===== config.mk =====
export PLATFORM = ihp-sg13g2
export DESIGN_NAME = pulse_sequencer
export DESIGN_NICKNAME = d
export VERILOG_FILES = /design/src/rtl/pulse_seq_pkg.sv /design/src/rtl/phase_timer.sv /design/src/rtl/pulse_sequencer.sv
export SDC_FILE = /design/constraint.sdc
export NUM_CORES = 1
export LEC_CHECK = 0
export ABC_AREA = 1
export BUFFER_PORTS_ARGS = -buffer_cell sg13g2_buf_2
export CAP_MARGIN = 20
export CORE_ASPECT_RATIO = 1.75
export CORE_MARGIN = 20
export CORE_UTILIZATION = 50
export CTS_CLUSTER_SIZE = 6
export DETAILED_ROUTE_END_ITERATION = 6
export HOLD_SLACK_MARGIN = 0.12
export PLACE_DENSITY = 0.82
export SLEW_MARGIN = 10
export SYNTH_ARGS = -nofsm -noshare
export SYNTH_HDL_FRONTEND = slang
export SYNTH_SLANG_ARGS = --single-unit

===== constraint.sdc =====
create_clock -name clock -period 1.75 [get_ports clock]
set_input_delay 0.2625 -clock clock [delete_from_list [all_inputs] [get_ports clock]]
set_output_delay 0.2625 -clock clock [all_outputs]
set_load 0.01 [all_outputs]

===== src/rtl/pulse_seq_pkg.sv =====
// Shared definitions for the pulse sequencer: state encoding and default field width.
package pulse_seq_pkg;

  // Default width of the length, count and progress fields.
  localparam int unsigned DefaultW = 8;

  // State encoding.
  localparam logic [1:0] IDLE = 2'd0;
  localparam logic [1:0] HIGH = 2'd1;
  localparam logic [1:0] LOW  = 2'd2;
  localparam logic [1:0] DONE = 2'd3;

  typedef enum logic [1:0] {
    StIdle = IDLE,
    StHigh = HIGH,
    StLow  = LOW,
    StDone = DONE
  } state_e;

endpackage


===== src/rtl/phase_timer.sv =====
// Loadable W-bit down-counter timing one high or low phase. Loading a length of
// len stores len-1 (a length of 0 is clamped to 1); `zero` marks the last cycle.
module phase_timer
  import pulse_seq_pkg::*;
#(
  parameter int unsigned W = DefaultW
) (
  input  logic         clock,
  input  logic         reset,
  input  logic         load,
  input  logic [W-1:0] value,
  output logic         zero
);

  logic [W-1:0] cnt_q;

  // Load len-1 on phase entry, otherwise count down and rest at zero.
  always_ff @(posedge clock or posedge reset) begin
    if (reset) begin
      cnt_q <= '0;
    end else if (load) begin
      cnt_q <= (value == '0) ? '0 : value - W'(1);
    end else if (cnt_q != '0) begin
      cnt_q <= cnt_q - W'(1);
    end
  end

  assign zero = (cnt_q == '0);

endmodule


===== src/rtl/pulse_sequencer.sv =====
// Programmable pulse-train controller: drives `signal` high for high_len cycles and
// low for low_len cycles, count times, then strobes `done` for one cycle.
// Optional feature: define PULSE_SEQ_CONT_EN to make count=0 mean "run until stop".
module pulse_sequencer
  import pulse_seq_pkg::*;
#(
  parameter int unsigned W = DefaultW
) (
  input  logic         clock,
  input  logic         reset,
  input  logic         start,
  input  logic         stop,
  input  logic [W-1:0] high_len,
  input  logic [W-1:0] low_len,
  input  logic [W-1:0] count,
  output logic         signal,
  output logic         busy,
  output logic         done,
  output logic [W-1:0] pulses_sent
);

  state_e       state_q;
  logic [W-1:0] high_q;
  logic [W-1:0] low_q;
  logic [W-1:0] count_q;
  logic [W-1:0] pulses_q;
  logic         signal_q;
  logic         busy_q;
  logic         done_q;

  logic         timer_load;
  logic [W-1:0] timer_value;
  logic         timer_zero;

  logic         start_empty;
  logic         train_end;
  logic [W-1:0] pulses_inc;

`ifdef PULSE_SEQ_CONT_EN
  // count=0 runs until stop, so the termination compare only applies to non-zero counts.
  assign start_empty = 1'b0;
  assign train_end   = (count_q != '0) && (pulses_q == count_q);
`else
  assign start_empty = (count == '0);
  assign train_end   = (pulses_q == count_q);
`endif

  // Saturating increment; only reachable at the top in continuous mode.
  assign pulses_inc = (pulses_q == '1) ? pulses_q : pulses_q + W'(1);

  // Reload the phase timer whenever a HIGH or LOW phase is entered.
  always_comb begin
    timer_load  = 1'b0;
    timer_value = high_q;
    case (state_q)
      StIdle: begin
        if (start) begin
          timer_load  = 1'b1;
          timer_value = high_len;
        end
      end
      StHigh: begin
        if (!stop && timer_zero) begin
          timer_load  = 1'b1;
          timer_value = low_q;
        end
      end
      StLow: begin
        if (!stop && timer_zero && !train_end) begin
          timer_load  = 1'b1;
          timer_value = high_q;
        end
      end
      default: begin
        timer_load  = 1'b0;
        timer_value = high_q;
      end
    endcase
  end

  phase_timer #(
    .W(W)
  ) u_timer (
    .clock(clock),
    .reset(reset),
    .load (timer_load),
    .value(timer_value),
    .zero (timer_zero)
  );

  // Sequencing FSM with parameter latches, progress counter and registered outputs.
  always_ff @(posedge clock or posedge reset) begin
    if (reset) begin
      state_q  <= StIdle;
      high_q   <= '0;
      low_q    <= '0;
      count_q  <= '0;
      pulses_q <= '0;
      signal_q <= 1'b0;
      busy_q   <= 1'b0;
      done_q   <= 1'b0;
    end else begin
      done_q <= 1'b0;
      case (state_q)
        StIdle: begin
          // start wins over a simultaneous stop, which is ignored here.
          if (start) begin
            high_q   <= high_len;
            low_q    <= low_len;
            count_q  <= count;
            pulses_q <= '0;
            if (start_empty) begin
              state_q <= StDone;
              done_q  <= 1'b1;
            end else begin
              state_q  <= StHigh;
              signal_q <= 1'b1;
              busy_q   <= 1'b1;
            end
          end
        end
        StHigh: begin
          if (stop) begin
            // A partial high phase is not counted.
            state_q  <= StDone;
            signal_q <= 1'b0;
            busy_q   <= 1'b0;
            done_q   <= 1'b1;
          end else if (timer_zero) begin
            pulses_q <= pulses_inc;
            state_q  <= StLow;
            signal_q <= 1'b0;
          end
        end
        StLow: begin
          if (stop) begin
            state_q  <= StDone;
            signal_q <= 1'b0;
            busy_q   <= 1'b0;
            done_q   <= 1'b1;
          end else if (timer_zero) begin
            if (train_end) begin
              state_q <= StDone;
              busy_q  <= 1'b0;
              done_q  <= 1'b1;
            end else begin
              state_q  <= StHigh;
              signal_q <= 1'b1;
            end
          end
        end
        StDone: begin
          state_q <= StIdle;
        end
        default: begin
          state_q <= StIdle;
        end
      endcase
    end
  end

  assign signal      = signal_q;
  assign busy        = busy_q;
  assign done        = done_q;
  assign pulses_sent = pulses_q;

endmodule


## Yosys cells after proc, flatten, opt, wreduce, memory -nomap -nowiden

Cells that the tools add are included.
Widths: inputs -> output; s select.

| storage, ports and cells | value |
|---|---|
| register bits | 45 |
| bits in latches | 0 |
| memory bits (writable) | 0 |
| bits in read-only memories | 0 |
| input bits | 28 |
| output and inout bits | 11 |
| logic and storage cells | 87 |
| memories kept | 0 |

| operators by class | value |
|---|---|
| add/subtract/negate cells | 3 |
| multiply operators | 0 |
| divide/modulo/power cells | 0 |
| $lt $le $gt $ge | 0 |
| eq/ne operators | 15 |
| shift-type cells | 0 |
| muxes and demuxes | 43 |
| bitwise operators | 0 |
| reduce and logical (&&, ||, !) cells | 17 |

Operators by type and width:

| operator | count |
|---|---|
| $mux 8 | 9 |
| $pmux 8 s2 | 2 |
| $logic_not 8->1 | 3 |
| $mux 1 | 20 |
| $sub 8x1->8 const B | 2 |
| $mux 2 | 7 |
| $ne 2x2->1 const B | 6 |
| $ne 3x3->1 const B | 4 |
| $pmux 1 s3 | 4 |
| $reduce_and 6->1 | 2 |
| $add 8x1->8 const B | 1 |
| $eq 8x8->1 | 1 |
| $eq 8x8->1 const B | 1 |
| $pmux 2 s4 | 1 |
| $reduce_bool 8->1 | 1 |
| $reduce_and 5->1 | 1 |
| $eq 2x2->1 const B | 2 |
| $reduce_bool 2->1 | 2 |
| $reduce_and 3->1 | 1 |
| $reduce_bool 3->1 | 1 |
| $eq 2x1->1 const B | 1 |
| $logic_and 1x1->1 | 2 |
| $logic_not 1->1 | 2 |
| $logic_not 2->1 | 1 |
| $reduce_and 2->1 | 1 |

## Longest topological paths before layout

Gate-level depths: netlist (run 1).

| depth | value |
|---|---|
| depth in word-level cells | 7 |
| gate-level depth with buffers | 15 |
| gate-level depth less buffers | 15 |

## By module

Synthesis (run 1) repeated with hierarchy kept, for this count alone.

| second synthesis, totals | value |
|---|---|
| cells, all modules | 308 |
| area total of the unflattened synthesis | 4506.7 um^2 |

By module, submodules not included:

| module | instances | cells an instance | area each (um^2) | sequential area each (um^2) |
|---|---|---|---|---|
| pulse_sequencer | 1 | 232 | 3510.6 | 1812.6 |
| phase_timer | 1 | 76 | 996.1 | 391.9 |

## Worst setup path after synthesis (run 1)

Ideal clock, no wire load.

| timing path | value |
|---|---|
| path kind | register -> register |
| start point | register u_timer.cnt_q[0] |
| end point | register u_timer.cnt_q[6] |
| setup time | 130 ps |
| data arrival time | 1633 ps |
| data required time | 1620 ps |
| slack | -14 ps |
| cell stages (with the launch flop) | 15 |
| buffers on the path | 0 |
| period minus slack after synthesis | 1764 ps |
| path through | dfrbpq_1 > nor2_2 > nand4_1 > nor3_2 > nand2_2 > nor2_2 > nand2_1 > nand3_1 > nand2_2 > inv_2 > nand3_1 > nor2b_2 > nand4_1 > nand3_1 > a21oi_1 |

| between the ends | value |
|---|---|
| word-level cells in the longest chain between the ends | 7 |
| elaborated cells on any way between the ends | 16 |
| classes of those cells | add/sub: 2; mux: 8; reduce/logical: 6 |

Ends and longest elaborated chain:

| what | line | text |
|---|---|---|
| from (decl) | phase_timer.sv:15 | `logic [W-1:0] cnt_q;` |
| from (signal assigned) | phase_timer.sv:22 | `cnt_q <= (value == '0) ? '0 : value - W'(1);` |
| from (signal assigned) | phase_timer.sv:24 | `cnt_q <= cnt_q - W'(1);` |
| $logic_not 8->1 | phase_timer.sv:28 | `assign zero = (cnt_q == '0);` |
| $logic_and 1x1->1 | pulse_sequencer.sv:63, pulse_sequencer.sv:69 |  |
| $mux 8 | pulse_sequencer.sv:63 | `if (!stop && timer_zero) begin` |
| $pmux 8 s2 | pulse_sequencer.sv:55 | `case (state_q)` |
| $sub 8x1->8 / $logic_not 8->1 (equally long branches) | phase_timer.sv:22 |  |
| $mux 8 | phase_timer.sv:22 |  |
| $mux 8 | phase_timer.sv:21 | `end else if (load) begin` |

Parallel ways exist; a longest one is shown, timed or not. The select of a mux whose other input is x is not followed.
A chain may end at the register's enable or synchronous reset.

## Worst setup path in the final report (run 1)

| timing path | value |
|---|---|
| start point | register u_timer.cnt_q[4] |
| end point | register u_timer.cnt_q[0] |

The elaborated chain is that of the path after synthesis.

==> summary.txt, run 1 <==
Flow run
  – Max-Cap Viols: 0

STA
  – Tightest Pin Transition: about 0.31 ns
  – Slew HR: ~90%
  – Crit share post-route: 101.6%
  – Min setup slack post-route: -0.02844 ns
  – Count of final max-slew check failures: 0
  – Clock skew: a little over 0.01 ns
  – Final setup viols: 7
  – Max-fanout violation count: 0
  – FMAX: ~0.56 GHz
  – Hold Vio Cnt, Final: 0
  – Setup TNS: -0.1069 ns
  – RSZ-0062 raised after global routing: yes
  – Fin crit period: 1.778 ns

Critical path
  – CP Launch Point: u_timer.cnt_q[4]
  – Reg-to-Reg Start: u_timer.cnt_q[4]
  – Crit path capture type: register
  – Crit path DAT: ~1.9 ns
  – Startpoint types: register
  – Required @ worst endpoint: 1.85 ns
  – CP Class: reg -> reg
  – Crit Path Max Fanout: 7

Clocking
  – Clock Latency Late Sink: 0.23 ns
  – Htree depth: 3
  – Clock Root Buffer: buf_4
  – Worst-path clk slew: roughly 0.050 ns
  – Cts bufs inserted: 9
  – TritonCTS clock tree: done
  – CTS Buffer Depth: 2
  – Cts hold-fix bufs: 0
  – # clock sinks: 45

Power
  – Worst VDD drop: around 7.5 mV
  – PwrDens: 775.1 mW/mm2
  – Leak: 234.6 nW

Yosys
  – Synth area leader: dfrbpq_1
  – Syn Inst Count: ~310
  – Top cells by area, synth: dfrbpq_1 (48%), nand2_1 (7.3%), o21ai_1 (5.5%)
  – Yosys warns: 1
  – Cell Area, Synth: 0.004578 mm2
  – Synth top area share: 48.16%
  – Avg Inst Size Synth: 14.81 um2
  – Seq/Total Area, Yosys: 48.16%
  – Net count after synthesis: 337
  – Count of state elements after synthesis: 45
  – Netlist cell types: 29

Final layout
  – Final #Nets: 425
  – Final instance area: 0.005367 mm2
  – Multi-input logic area: 0.002045 mm2
  – N_diodes: 0
  – Layout cell share with drive strength beyond 1: 18.59%
  – Most frequent cells in the layout: nand2_1 (44), dfrbpq_1 (44), buf_2 (43)
  – Fillers: about 460
  – Sequential Area: 0.002206 mm2
  – Area growth syn-to-layout: 17.24%

Die
  – # rows: 32
  – Die width: 112.3 um
  – Die Area: 0.01871 mm2
  – Tap cells: 0
  – Die Y: ~170 um
  – I/O pins: 39
  – Core Box Area: 0.008709 mm2
  – Starting Density: 52.56%

Placement
  – Placer Congestion: around 0.52
  – Cell Area, Placed: 0.005084 mm2
  – Port bufs: 38
  – DP Worst Slack: -0.05863 ns
  – Final HPWL DP: 6993 um

Global routing
  – Initial antenna violation count: 0
  – Vias in the first global route: 2177
  – Global-route wire length before repair: 13490 um
  – Grt ovf: 0
  – Pin count of the biggest net entering global routing: 9
  – All-Layer GR Usage: under 10%

Drt
  – 1st-iter DRT viols: 178
  – 1st-pass router iterations: 4
  – Final ANT Viol Nets: 0
  – DR vias/cell: 5.746
  – Post-Route WL: 8790 um
  – DRC violations left: 0
  – Via count: 2287
  – WL per Instance: 22.09 um

Min path
  – Hold_sp: low_len[3]
  – HP Class: in -> reg

Run status
  – Status: finished, violations left
  – Failing checks: setup timing
==> metrics by stage <==
| step | power, mW | utilization [%] | hold slack (ns) | instances |
|---|---|---|---|---|
| 2_1_floorplan | 3.282 | - | 0.2793 | 309 |
| 3_3_place_gp | 3.604 | 58.38 | 0.2810 | 371 |
| 3_5_place_dp | 3.667 | 58.38 | 0.2830 | 371 |
| 4_1_cts | 4.086 | 60.23 | 0.1852 | 384 |
| 5_1_grt | 4.407 | 61.63 | 0.1765 | 398 |
| 6_report | 4.160 | 61.63 | 0.1963 | 398 |
==> timing repair <==
action / 4_1_cts / 5_1_grt
gates resized for setup: 0 / 7
pin swaps: 0 / 10
setup buffers: 1 / 14
setup endpoints to repair: 7 / 10
==> power breakdown <==
part	internal (mW)	switching, mW
registers	2.00	0.158
clock network	0.194	0.223
logic	0.706	0.880
==> layout make-up <==
class | count | share of cell area (%)
clock buffers | 9 | 2.434
clock inverters | 3 | 0.3043
inverters | 45 | 4.970
multi-input cells | 212 | 38.10
flip-flops and latches | 45 | 41.11
repair buffers | 84 | 13.08
==> layer usage <==
metal   routed length (um)  vias to the layer above  GRT usage, %
Metal1                   -                     1237             -
Metal2                5146                      969         19.15
Metal3                3116                       81         8.290
Metal4                 527                        0        0.3784
Metal5                   0                        -             0
==> worst paths after layout <==
check | to | slack, ns | cells past startpoint
worst max-delay path | u_timer.cnt_q[0] | -0.03 | 15
worst min-delay path | low_q[3] | 0.20 | 3
worst max register to register | u_timer.cnt_q[0] | -0.03 | 15
worst min register to register | signal | 0.29 | 2
max in group asynchronous | u_timer.cnt_q[1] | 0.95 | 4
min in group asynchronous | done | 0.42 | 2
==> worst max-delay path: stages (launching register included) <==
cell	delay, ns
dfrbpq_1	0.22
inv_8	0.03
nand4_1	0.15
nor3_2	0.21
nand3_1	0.17
buf_4	0.12
buf_1	0.08
a21oi_1	0.08
o21ai_1	0.08
nand2_2	0.05
inv_1	0.04
nor2b_2	0.09
nand4_1	0.05
buf_4	0.12
nand3_1	0.08
a21oi_1	0.08
==> cells by family (layout without fill, tap and decap cells) <==
| kind of cell | after synthesis | in the layout | synth area share (%) |
|---|---|---|---|
| AO/OA/AOI/OAI | 60 | 60 | 12.52 |
| multiplexers | 13 | 13 | 5.153 |
| AND/OR/NAND/NOR | 129 | 129 | 23.54 |
| flip-flops | 45 | 45 | 48.16 |
| XOR/XNOR | 10 | 10 | 3.171 |
| buffers and inverters | 52 | 141 | 7.452 |
==> flip-flops by register name (all words and copies together), names as in the netlist <==
signal / cells
signal: 1
low_q: 8
high_q: 8
busy: 1
u_timer.cnt_q: 8
done: 1
count_q: 8
state_q: 2
pulses_sent: 8
==> Yosys cell counts <==
master,number
a21o_1,2
a21oi_1,22
a221oi_1,2
a22oi_1,6
buf_1,4
buf_2,1
buf_4,1
buf_8,1
dfrbpq_1,45
inv_1,40
inv_2,4
inv_8,1
mux2_1,13
nand2_1,46
nand2_2,5
nand2b_1,3
nand3_1,17
nand3b_1,2
nand4_1,6
nor2_1,31
nor2_2,3
nor2b_1,5
nor2b_2,1
nor3_1,7
nor3_2,1
nor4_1,2
o21ai_1,28
xnor2_1,4
xor2_1,6
(Power assumes the default switching activity.)
==> inputs of run 2 (changes only) <==
MAX_ROUTING_LAYER = Metal4   (was not set)
==> summary.txt, run 2 (synthesis results as in run 1) <==
Final layout
  – Fillers: 464 (unchanged)
  – N_diodes: 0 (unchanged)
  – Area growth syn-to-layout: 17.24% (unchanged)
  – Sequential Area: 0.002206 mm2 (unchanged)
  – Layout cell share with drive strength beyond 1: 18.59% (unchanged)
  – Most frequent cells in the layout: nand2_1 (44), dfrbpq_1 (44), buf_2 (43)
  – Core utilization of the finished layout: 61.63% (unchanged)
  – Final #Nets: 425 (unchanged)
  – Multi-input logic area: 0.002045 mm2 (unchanged)

Power
  – Leak: 234.6 nW (unchanged)
  – PwrDens: 774.5 mW/mm2 (about the same)
  – Combinational fraction of design power: 38.1% (about the same)
  – Total Power: 4.157 mW (about the same)
  – Net Sw Power: 1.257 mW (-0.26%)
  – Seq pwr share: 51.9% (about the same)
  – Worst VDD drop: 7.456 mV (about the same)
  – Switching share of power: 30.24% (-0.055 points)
  – P_int: 2.900 mW (about the same)
  – Clock power share: 10.0% (about the same)

Critical path
  – Crit path depth: 15 (unchanged)
  – Crit Path Max Fanout: 7 (unchanged)
  – Critical Path Max Stage Delay: 0.22 ns (about the same)
  – CP bufs+invs: 5 (unchanged)
  – Crit path DAT: 1.88 ns (about the same)
  – Cell Chain, Critical Path: inv_8 > nand4_1 > nor3_2 > nand3_1 > buf_4 > buf_1 > a21oi_1 > o21ai_1 > nand2_2 > inv_1 > nor2b_2 > nand4_1 > buf_4 > nand3_1 > a21oi_1
  – Required @ worst endpoint: 1.85 ns (about the same)
  – Crit path capture type: register
  – Delay-heaviest family, CP: simple AND/OR/NAND/NOR gates
  – R2R cell count: 15 (unchanged)
  – CP Class: reg -> reg
  – Startpoint types: register
  – CP max-delay cell: dfrbpq_1

Drt
  – Via count: 2259 (-1.2%)
  – DR vias/cell: 5.676 (-1.2%)
  – Final ANT Viol Nets: 0 (unchanged)
  – Post-Route WL: 8773 um (-0.19%)
  – WL per Instance: 22.04 um (-0.19%)
  – 1st-pass router iterations: 4 (unchanged)
  – DRC violations left: 0 (unchanged)
  – 1st-iter DRT viols: 155 (-13%)

Clocking
  – Cts hold-fix bufs: 0 (unchanged)
  – Worst-path clk slew: 0.05 ns (about the same)
  – Htree depth: 3 (unchanged)
  – # clock sinks: 45 (unchanged)
  – Cts bufs inserted: 9 (unchanged)
  – TritonCTS clock tree: done
  – Clock Latency Late Sink: 0.23 ns (about the same)
  – CTS Buffer Depth: 2 (unchanged)
  – Clock Root Buffer: buf_4

Min path
  – HP Class: in -> reg
  – Worst hold path stage count: 3 (unchanged)

Placement
  – Placer Congestion: 0.6474 (+24%)
  – Final HPWL DP: 6993 um (unchanged)
  – DP Worst Slack: -0.05863 ns (unchanged)
  – Port bufs: 38 (unchanged)

Global routing
  – Pin count of the biggest net entering global routing: 9 (unchanged)
  – Vias in the first global route: 2167 (-0.46%)
  – Grt ovf: 0 (unchanged)
  – Initial antenna violation count: 0 (unchanged)
  – All-Layer GR Usage: 9.138% (+2.5 points)
  – Global-route wire length before repair: 13530 um (+0.32%)

Die
  – Die width: 112.3 um (unchanged)
  – Die Y: 166.6 um (unchanged)
  – Starting Density: 52.56% (unchanged)
  – I/O pins: 39 (unchanged)
  – Core Box Area: 0.008709 mm2 (unchanged)
  – Tap cells: 0 (unchanged)
  – Die Area: 0.01871 mm2 (unchanged)
  – # rows: 32 (unchanged)

STA
  – Setup TNS: -0.09221 ns (+0.01472 ns)
  – Fin crit period: 1.778 ns (-0.0001413 ns)
  – FMAX: 0.5623 GHz (about the same)
  – Final setup viols: 7 (unchanged)
  – Max-fanout violation count: 0 (unchanged)
  – Clock skew: 0.008100 ns (-0.002044 ns)
  – Tightest Pin Transition: 0.3191 ns (+0.005012 ns)
  – Slew HR: 87.28% (-0.20 points)
  – Hold Vio Cnt, Final: 0 (unchanged)
  – Count of final max-slew check failures: 0 (unchanged)
  – Min setup slack post-route: -0.02830 ns (+0.0001413 ns)
  – WHS: 0.1993 ns (+0.003022 ns)
  – RSZ-0062 raised after global routing: yes
  – Crit share post-route: 101.6% (about the same)

Run status
  – Failing checks: setup timing
  – Status: finished, violations left

Flow run
  – Max-Cap Viols: 0 (unchanged)
-- run 2: cell counts in the layout (fill, tap and decap cells not counted) --
Identical to the previous run, type by type.
-- run 2: timing repair --
item | 4_1_cts | 5_1_grt
pin swaps | 0 | 10
setup endpoints to repair | 7 | 10
setup buffers | 1 | 14
resized for setup | 0 | 7
-- run 2: worst reg2reg max path, stage delays in order (launching register included) --
cell and delay (ns):
dfrbpq_1 0.22, inv_8 0.03, nand4_1 0.15, nor3_2 0.22, nand3_1 0.17, buf_4 0.12
buf_1 0.08, a21oi_1 0.08, o21ai_1 0.08, nand2_2 0.05, inv_1 0.04, nor2b_2 0.09
nand4_1 0.05, buf_4 0.12, nand3_1 0.08, a21oi_1 0.08
-- run 2: power by group through the flow --
stage,registers [mW],logic (mW),clock network [mW]
floorplan,2.14,1.14,0
global placement,2.17,1.43,0
detailed placement,2.18,1.49,0
CTS,2.16,1.50,0.424
global route,2.19,1.76,0.455
finish,2.16,1.58,0.415
-- run 2: stage by stage --
stage | cell area, um2 | cells
2_1_floorplan | 4578 | 309
3_3_place_gp | 5084 | 371
3_5_place_dp | 5084 | 371
4_1_cts | 5245 | 384
5_1_grt | 5367 | 398
6_report | 5367 | 398
-- run 2: worst paths after layout --
path	start	end	slack, ns
setup / recovery	u_timer.cnt_q[4]	u_timer.cnt_q[0]	-0.03
hold / removal	low_len[3]	low_q[3]	0.20
setup reg to reg	u_timer.cnt_q[4]	u_timer.cnt_q[0]	-0.03
hold reg to reg	signal	signal	0.29
max in group asynchronous	reset	u_timer.cnt_q[1]	0.96
min in group asynchronous	reset	done	0.41
-- run 2: final cells by class --
class	instances	area share, %
Clock buffer	9	2.434
Clock inverter	3	0.3043
Inverter	45	4.970
Multi-Input combinational cell	212	38.10
Sequential cell	45	41.11
Timing Repair Buffer	84	13.08
-- run 2: per-layer routing --
metal | track usage, % | wire length [um] | vias up | share of wire (%)
Metal4 | 0.3784 | 563 | 0 | 6.4
Metal2 | 18.97 | 5127 | 950 | 58
Metal5 | - | 0 | - | 0
Metal3 | 8.309 | 3082 | 71 | 35
Metal1 | - | - | 1238 | -
==> inputs of run 3 (changes only) <==
SYNTH_HIERARCHICAL = 1   (was not set)
==> summary.txt, run 3 <==
STA
  – Final setup viols: 7 (unchanged)
  – Clock skew: 0.003900 ns (-0.004200 ns)
  – Fin crit period: 1.775 ns (-0.003764 ns)
  – Hold Vio Cnt, Final: 0 (unchanged)
  – Min setup slack post-route: -0.02454 ns (+0.003764 ns)
  – Setup TNS: -0.1001 ns (-0.007927 ns)
  – RSZ-0062 raised after global routing: yes
  – WHS: 0.2024 ns (+0.003095 ns)
  – Crit share post-route: 101.4% (-0.22 points)
  – Count of final max-slew check failures: 0 (unchanged)
  – Tightest Pin Transition: 0.2433 ns (-0.07575 ns)
  – Max-fanout violation count: 0 (unchanged)
  – FMAX: 0.5635 GHz (+0.21%)
  – Slew HR: 90.30% (+3.0 points)

Power
  – Combinational fraction of design power: 35.3% (-2.8 points)
  – PwrDens: 733.6 mW/mm2 (-5.3%)
  – Switching share of power: 28.98% (-1.3 points)
  – P_int: 2.834 mW (-2.3%)
  – Clock power share: 10.3% (+0.3 points)
  – Worst VDD drop: 12.06 mV (+62%)
  – Net Sw Power: 1.156 mW (-8.0%)
  – Seq pwr share: 54.4% (+2.5 points)
  – Leak: 225.2 nW (-4.0%)

Yosys
  – Post-synthesis compound-gate area fraction: 11.59% (-0.93 points)
  – Post-synthesis mux area share: 3.221% (-1.9 points)
  – Synth area leader: dfrbpq_1
  – Top cells by area, synth: dfrbpq_1 (49%), nand2_1 (7.6%), o21ai_1 (5.6%)
  – XOR/XNOR Fraction of Synth Area: 4.187% (+1.0 points)
  – Synth top area share: 48.92% (+0.76 points)
  – Cell Area, Synth: 0.004507 mm2 (-1.5%)
  – Netlist cell types: 23 (-21%)
  – Top-count cell post-synth: nand2_1
  – Net count after synthesis: 336 (-0.30%)
  – Post-synthesis simple-gate area fraction: 25.44% (+1.9 points)
  – Most frequent cells after synthesis: nand2_1 (47), dfrbpq_1 (45), inv_1 (41)
  – Yosys warns: 4 (+3)
  – Largest family of logic cells by synthesized area: simple AND/OR/NAND/NOR gates
  – Count of state elements after synthesis: 45 (unchanged)
  – Seq/Total Area, Yosys: 48.92% (+0.76 points)
  – Avg Inst Size Synth: 14.63 um2 (-1.2%)
  – Top FF cell, synth: dfrbpq_1
  – Syn Inst Count: 308 (-0.32%)

Min path
  – Worst hold path stage count: 3 (unchanged)
  – Hold_sp: high_len[7]
  – Hold EP: high_q[7]
  – HP Class: in -> reg

Final layout
  – Layout cell share with drive strength beyond 1: 19.17% (+0.58 points)
  – Core utilization of the finished layout: 62.88% (+1.3 points)
  – Commonest non-fill, non-tap cell in the layout: buf_1
  – Final instance area: 0.005440 mm2 (+1.4%)
  – Fillers: 468 (+0.86%)
  – Most frequent cells in the layout: buf_1 (58), nand2_1 (45), inv_1 (43), dfrbpq_1 (43), buf_2 (40)
  – Area growth syn-to-layout: 20.69%
  – Final #Nets: 439 (+3.3%)
  – N_diodes: 0 (unchanged)

Die
  – Die Area: 0.01851 mm2 (-1.1%)
  – # rows: 32 (unchanged)
  – Die Y: 165.6 um (-0.59%)
  – Starting Density: 52.10% (-0.47 points)
  – Core Box Area: 0.008651 mm2 (-0.67%)
  – I/O pins: 39 (unchanged)
  – Die width: 111.8 um (-0.50%)
  – Tap cells: 0 (unchanged)

Critical path
  – Startpoint types: register
  – Crit path capture type: register
  – Reg-to-reg slack, setup: -0.02 ns (about the same)
  – CP max-delay cell: dfrbpq_2
  – CP Class: reg -> reg
  – Required @ worst endpoint: 1.86 ns (about the same)
  – Crit path DAT: 1.88 ns (about the same)
  – Cell Chain, Critical Path: nor2_2 > nand2_2 > nor3_2 > nand2_2 > inv_2 > nand2_2 > nor2_2 > nand2_2 > nor2_2 > buf_2 > a22oi_1 > o21ai_1 > inv_1 > nand3_1 > buf_1 > buf_1 > xnor2_1 > nand3_1 > a21oi_1
  – Reg-to-Reg Start: u_timer/cnt_q[1]
  – Worst path most repeated cell: nand2_2
  – Crit Path Max Fanout: 7 (unchanged)
  – RR Endpoint: u_timer/cnt_q[4]
  – R2R cell count: 19 (+4)
  – Critical Path Max Stage Delay: 0.19 ns (-0.03 ns)

Clocking
  – Worst-path clk slew: 0.04 ns (about the same)
  – Clock Latency Late Sink: 0.23 ns (about the same)
  – Cts bufs inserted: 9 (unchanged)
  – Cts hold-fix bufs: 0 (unchanged)
  – TritonCTS clock tree: done
  – Htree depth: 3 (unchanged)
  – Clock Root Buffer: buf_4
  – # clock sinks: 45 (unchanged)
  – CTS Buffer Depth: 2 (unchanged)

Placement
  – DP Worst Slack: -0.1047 ns (-0.04612 ns)
  – Final HPWL DP: 6621 um (-5.3%)
  – Cell Area, Placed: 0.005095 mm2 (+0.21%)
  – Port bufs: 38 (unchanged)
  – Placer Congestion: 0.6226 (-3.8%)

Global routing
  – All-Layer GR Usage: 9.305% (+0.17 points)
  – Initial antenna violation count: 0 (unchanged)
  – Vias in the first global route: 2208 (+1.9%)
  – Global-route wire length before repair: 13280 um (-1.9%)
  – Grt ovf: 0 (unchanged)
  – Pin count of the biggest net entering global routing: 9 (unchanged)

Drt
  – WL per Instance: 20.62 um (-6.5%)
  – 1st-iter DRT viols: 126 (-19%)
  – DR vias/cell: 5.709 (+0.58%)
  – Metal3 Wirelength: 2959 um (-4.0%)
  – Final ANT Viol Nets: 0 (unchanged)
  – 1st-pass router iterations: 4 (unchanged)
  – DRC violations left: 0 (unchanged)
  – Metal4 WL: 350 um (-38%)
  – Post-Route WL: 8494 um (-3.2%)
  – Via count: 2352 (+4.1%)
  – Metal2 WL: 5184 um (+1.1%)

Run status
  – Failing checks: setup timing
  – Status: finished, violations left

Flow run
  – Max-Cap Viols: 0 (unchanged)
==> run 3: cell types whose count changed after synthesis, moves of 3 or more <==
cell / delta
xor2_1: -6
nand3_1: +7
nor2_2: +3
inv_2: -3
xnor2_1: +9
mux2_1: -5
==> run 3: cells by family after synthesis <==
family	after synthesis
xor gates and xnor gates	13
buffers and inverters	50
muxes	8
and+or+nand+nor	136
DFF	45
AOI/OAI and AO/OA	56
==> run 3: power groups by stage <==
stage	combinational (mW)	sequential (mW)	clock, mW
6_report	1.41	2.17	0.411
5_1_grt	1.57	2.20	0.458
4_1_cts	1.33	2.17	0.426
3_5_place_dp	1.28	2.19	0
3_3_place_gp	1.23	2.17	0
2_1_floorplan	0.931	2.14	0
==> run 3: what timing repair did <==
item	in CTS	in global routing
gates resized for setup	0	11
setup endpoints to repair	8	10
pin swaps	8	4
setup buffers	17	8
==> run 3: worst max path at each step <==
stage                     start          endpoint  cells after the start
2_1_floorplan  u_timer/cnt_q[1]  u_timer/cnt_q[0]                     17
3_3_place_gp   u_timer/cnt_q[1]  u_timer/cnt_q[6]                     18
3_5_place_dp   u_timer/cnt_q[1]  u_timer/cnt_q[0]                     18
4_1_cts        u_timer/cnt_q[1]  u_timer/cnt_q[0]                     18
5_1_grt        u_timer/cnt_q[0]  u_timer/cnt_q[5]                     18
6_report       u_timer/cnt_q[1]  u_timer/cnt_q[4]                     19
==> run 3: per-layer routing <==
layer,part of all wire [%],global-route usage (%),vias up
Metal5,0,-,-
Metal4,4.1,0,0
Metal3,35,8.002,72
Metal2,61,20.40,1030
Metal1,-,-,1250
==> run 3: cell type report <==
| cell class | count | area [um2] | share of cell area [%] |
|---|---|---|---|
| inverters | 43 | 243.1 | 4.470 |
| repair buffers | 99 | 798.3 | 14.68 |
| clock buffers | 9 | 130.6 | 2.402 |
| multi-input cells | 213 | 2043 | 37.56 |
| clock inverters | 3 | 16.33 | 0.3002 |
| flip-flops and latches | 45 | 2208 | 40.59 |
==> run 3: metrics by stage <==
step | cells | power, mW
3_3_place_gp | 378 | 3.399
2_1_floorplan | 308 | 3.076
4_1_cts | 407 | 3.930
6_report | 412 | 3.990
3_5_place_dp | 378 | 3.470
5_1_grt | 412 | 4.230
==> run 3: worst max-delay path, delay by kind of cell (launching register included) <==
| kind | cells | cell delay (ns) |
|---|---|---|
| simple gates | 10 | 0.71 |
| buf+inv | 5 | 0.41 |
| compound gates | 3 | 0.26 |
| flops | 1 | 0.19 |
| xor+xnor | 1 | 0.09 |
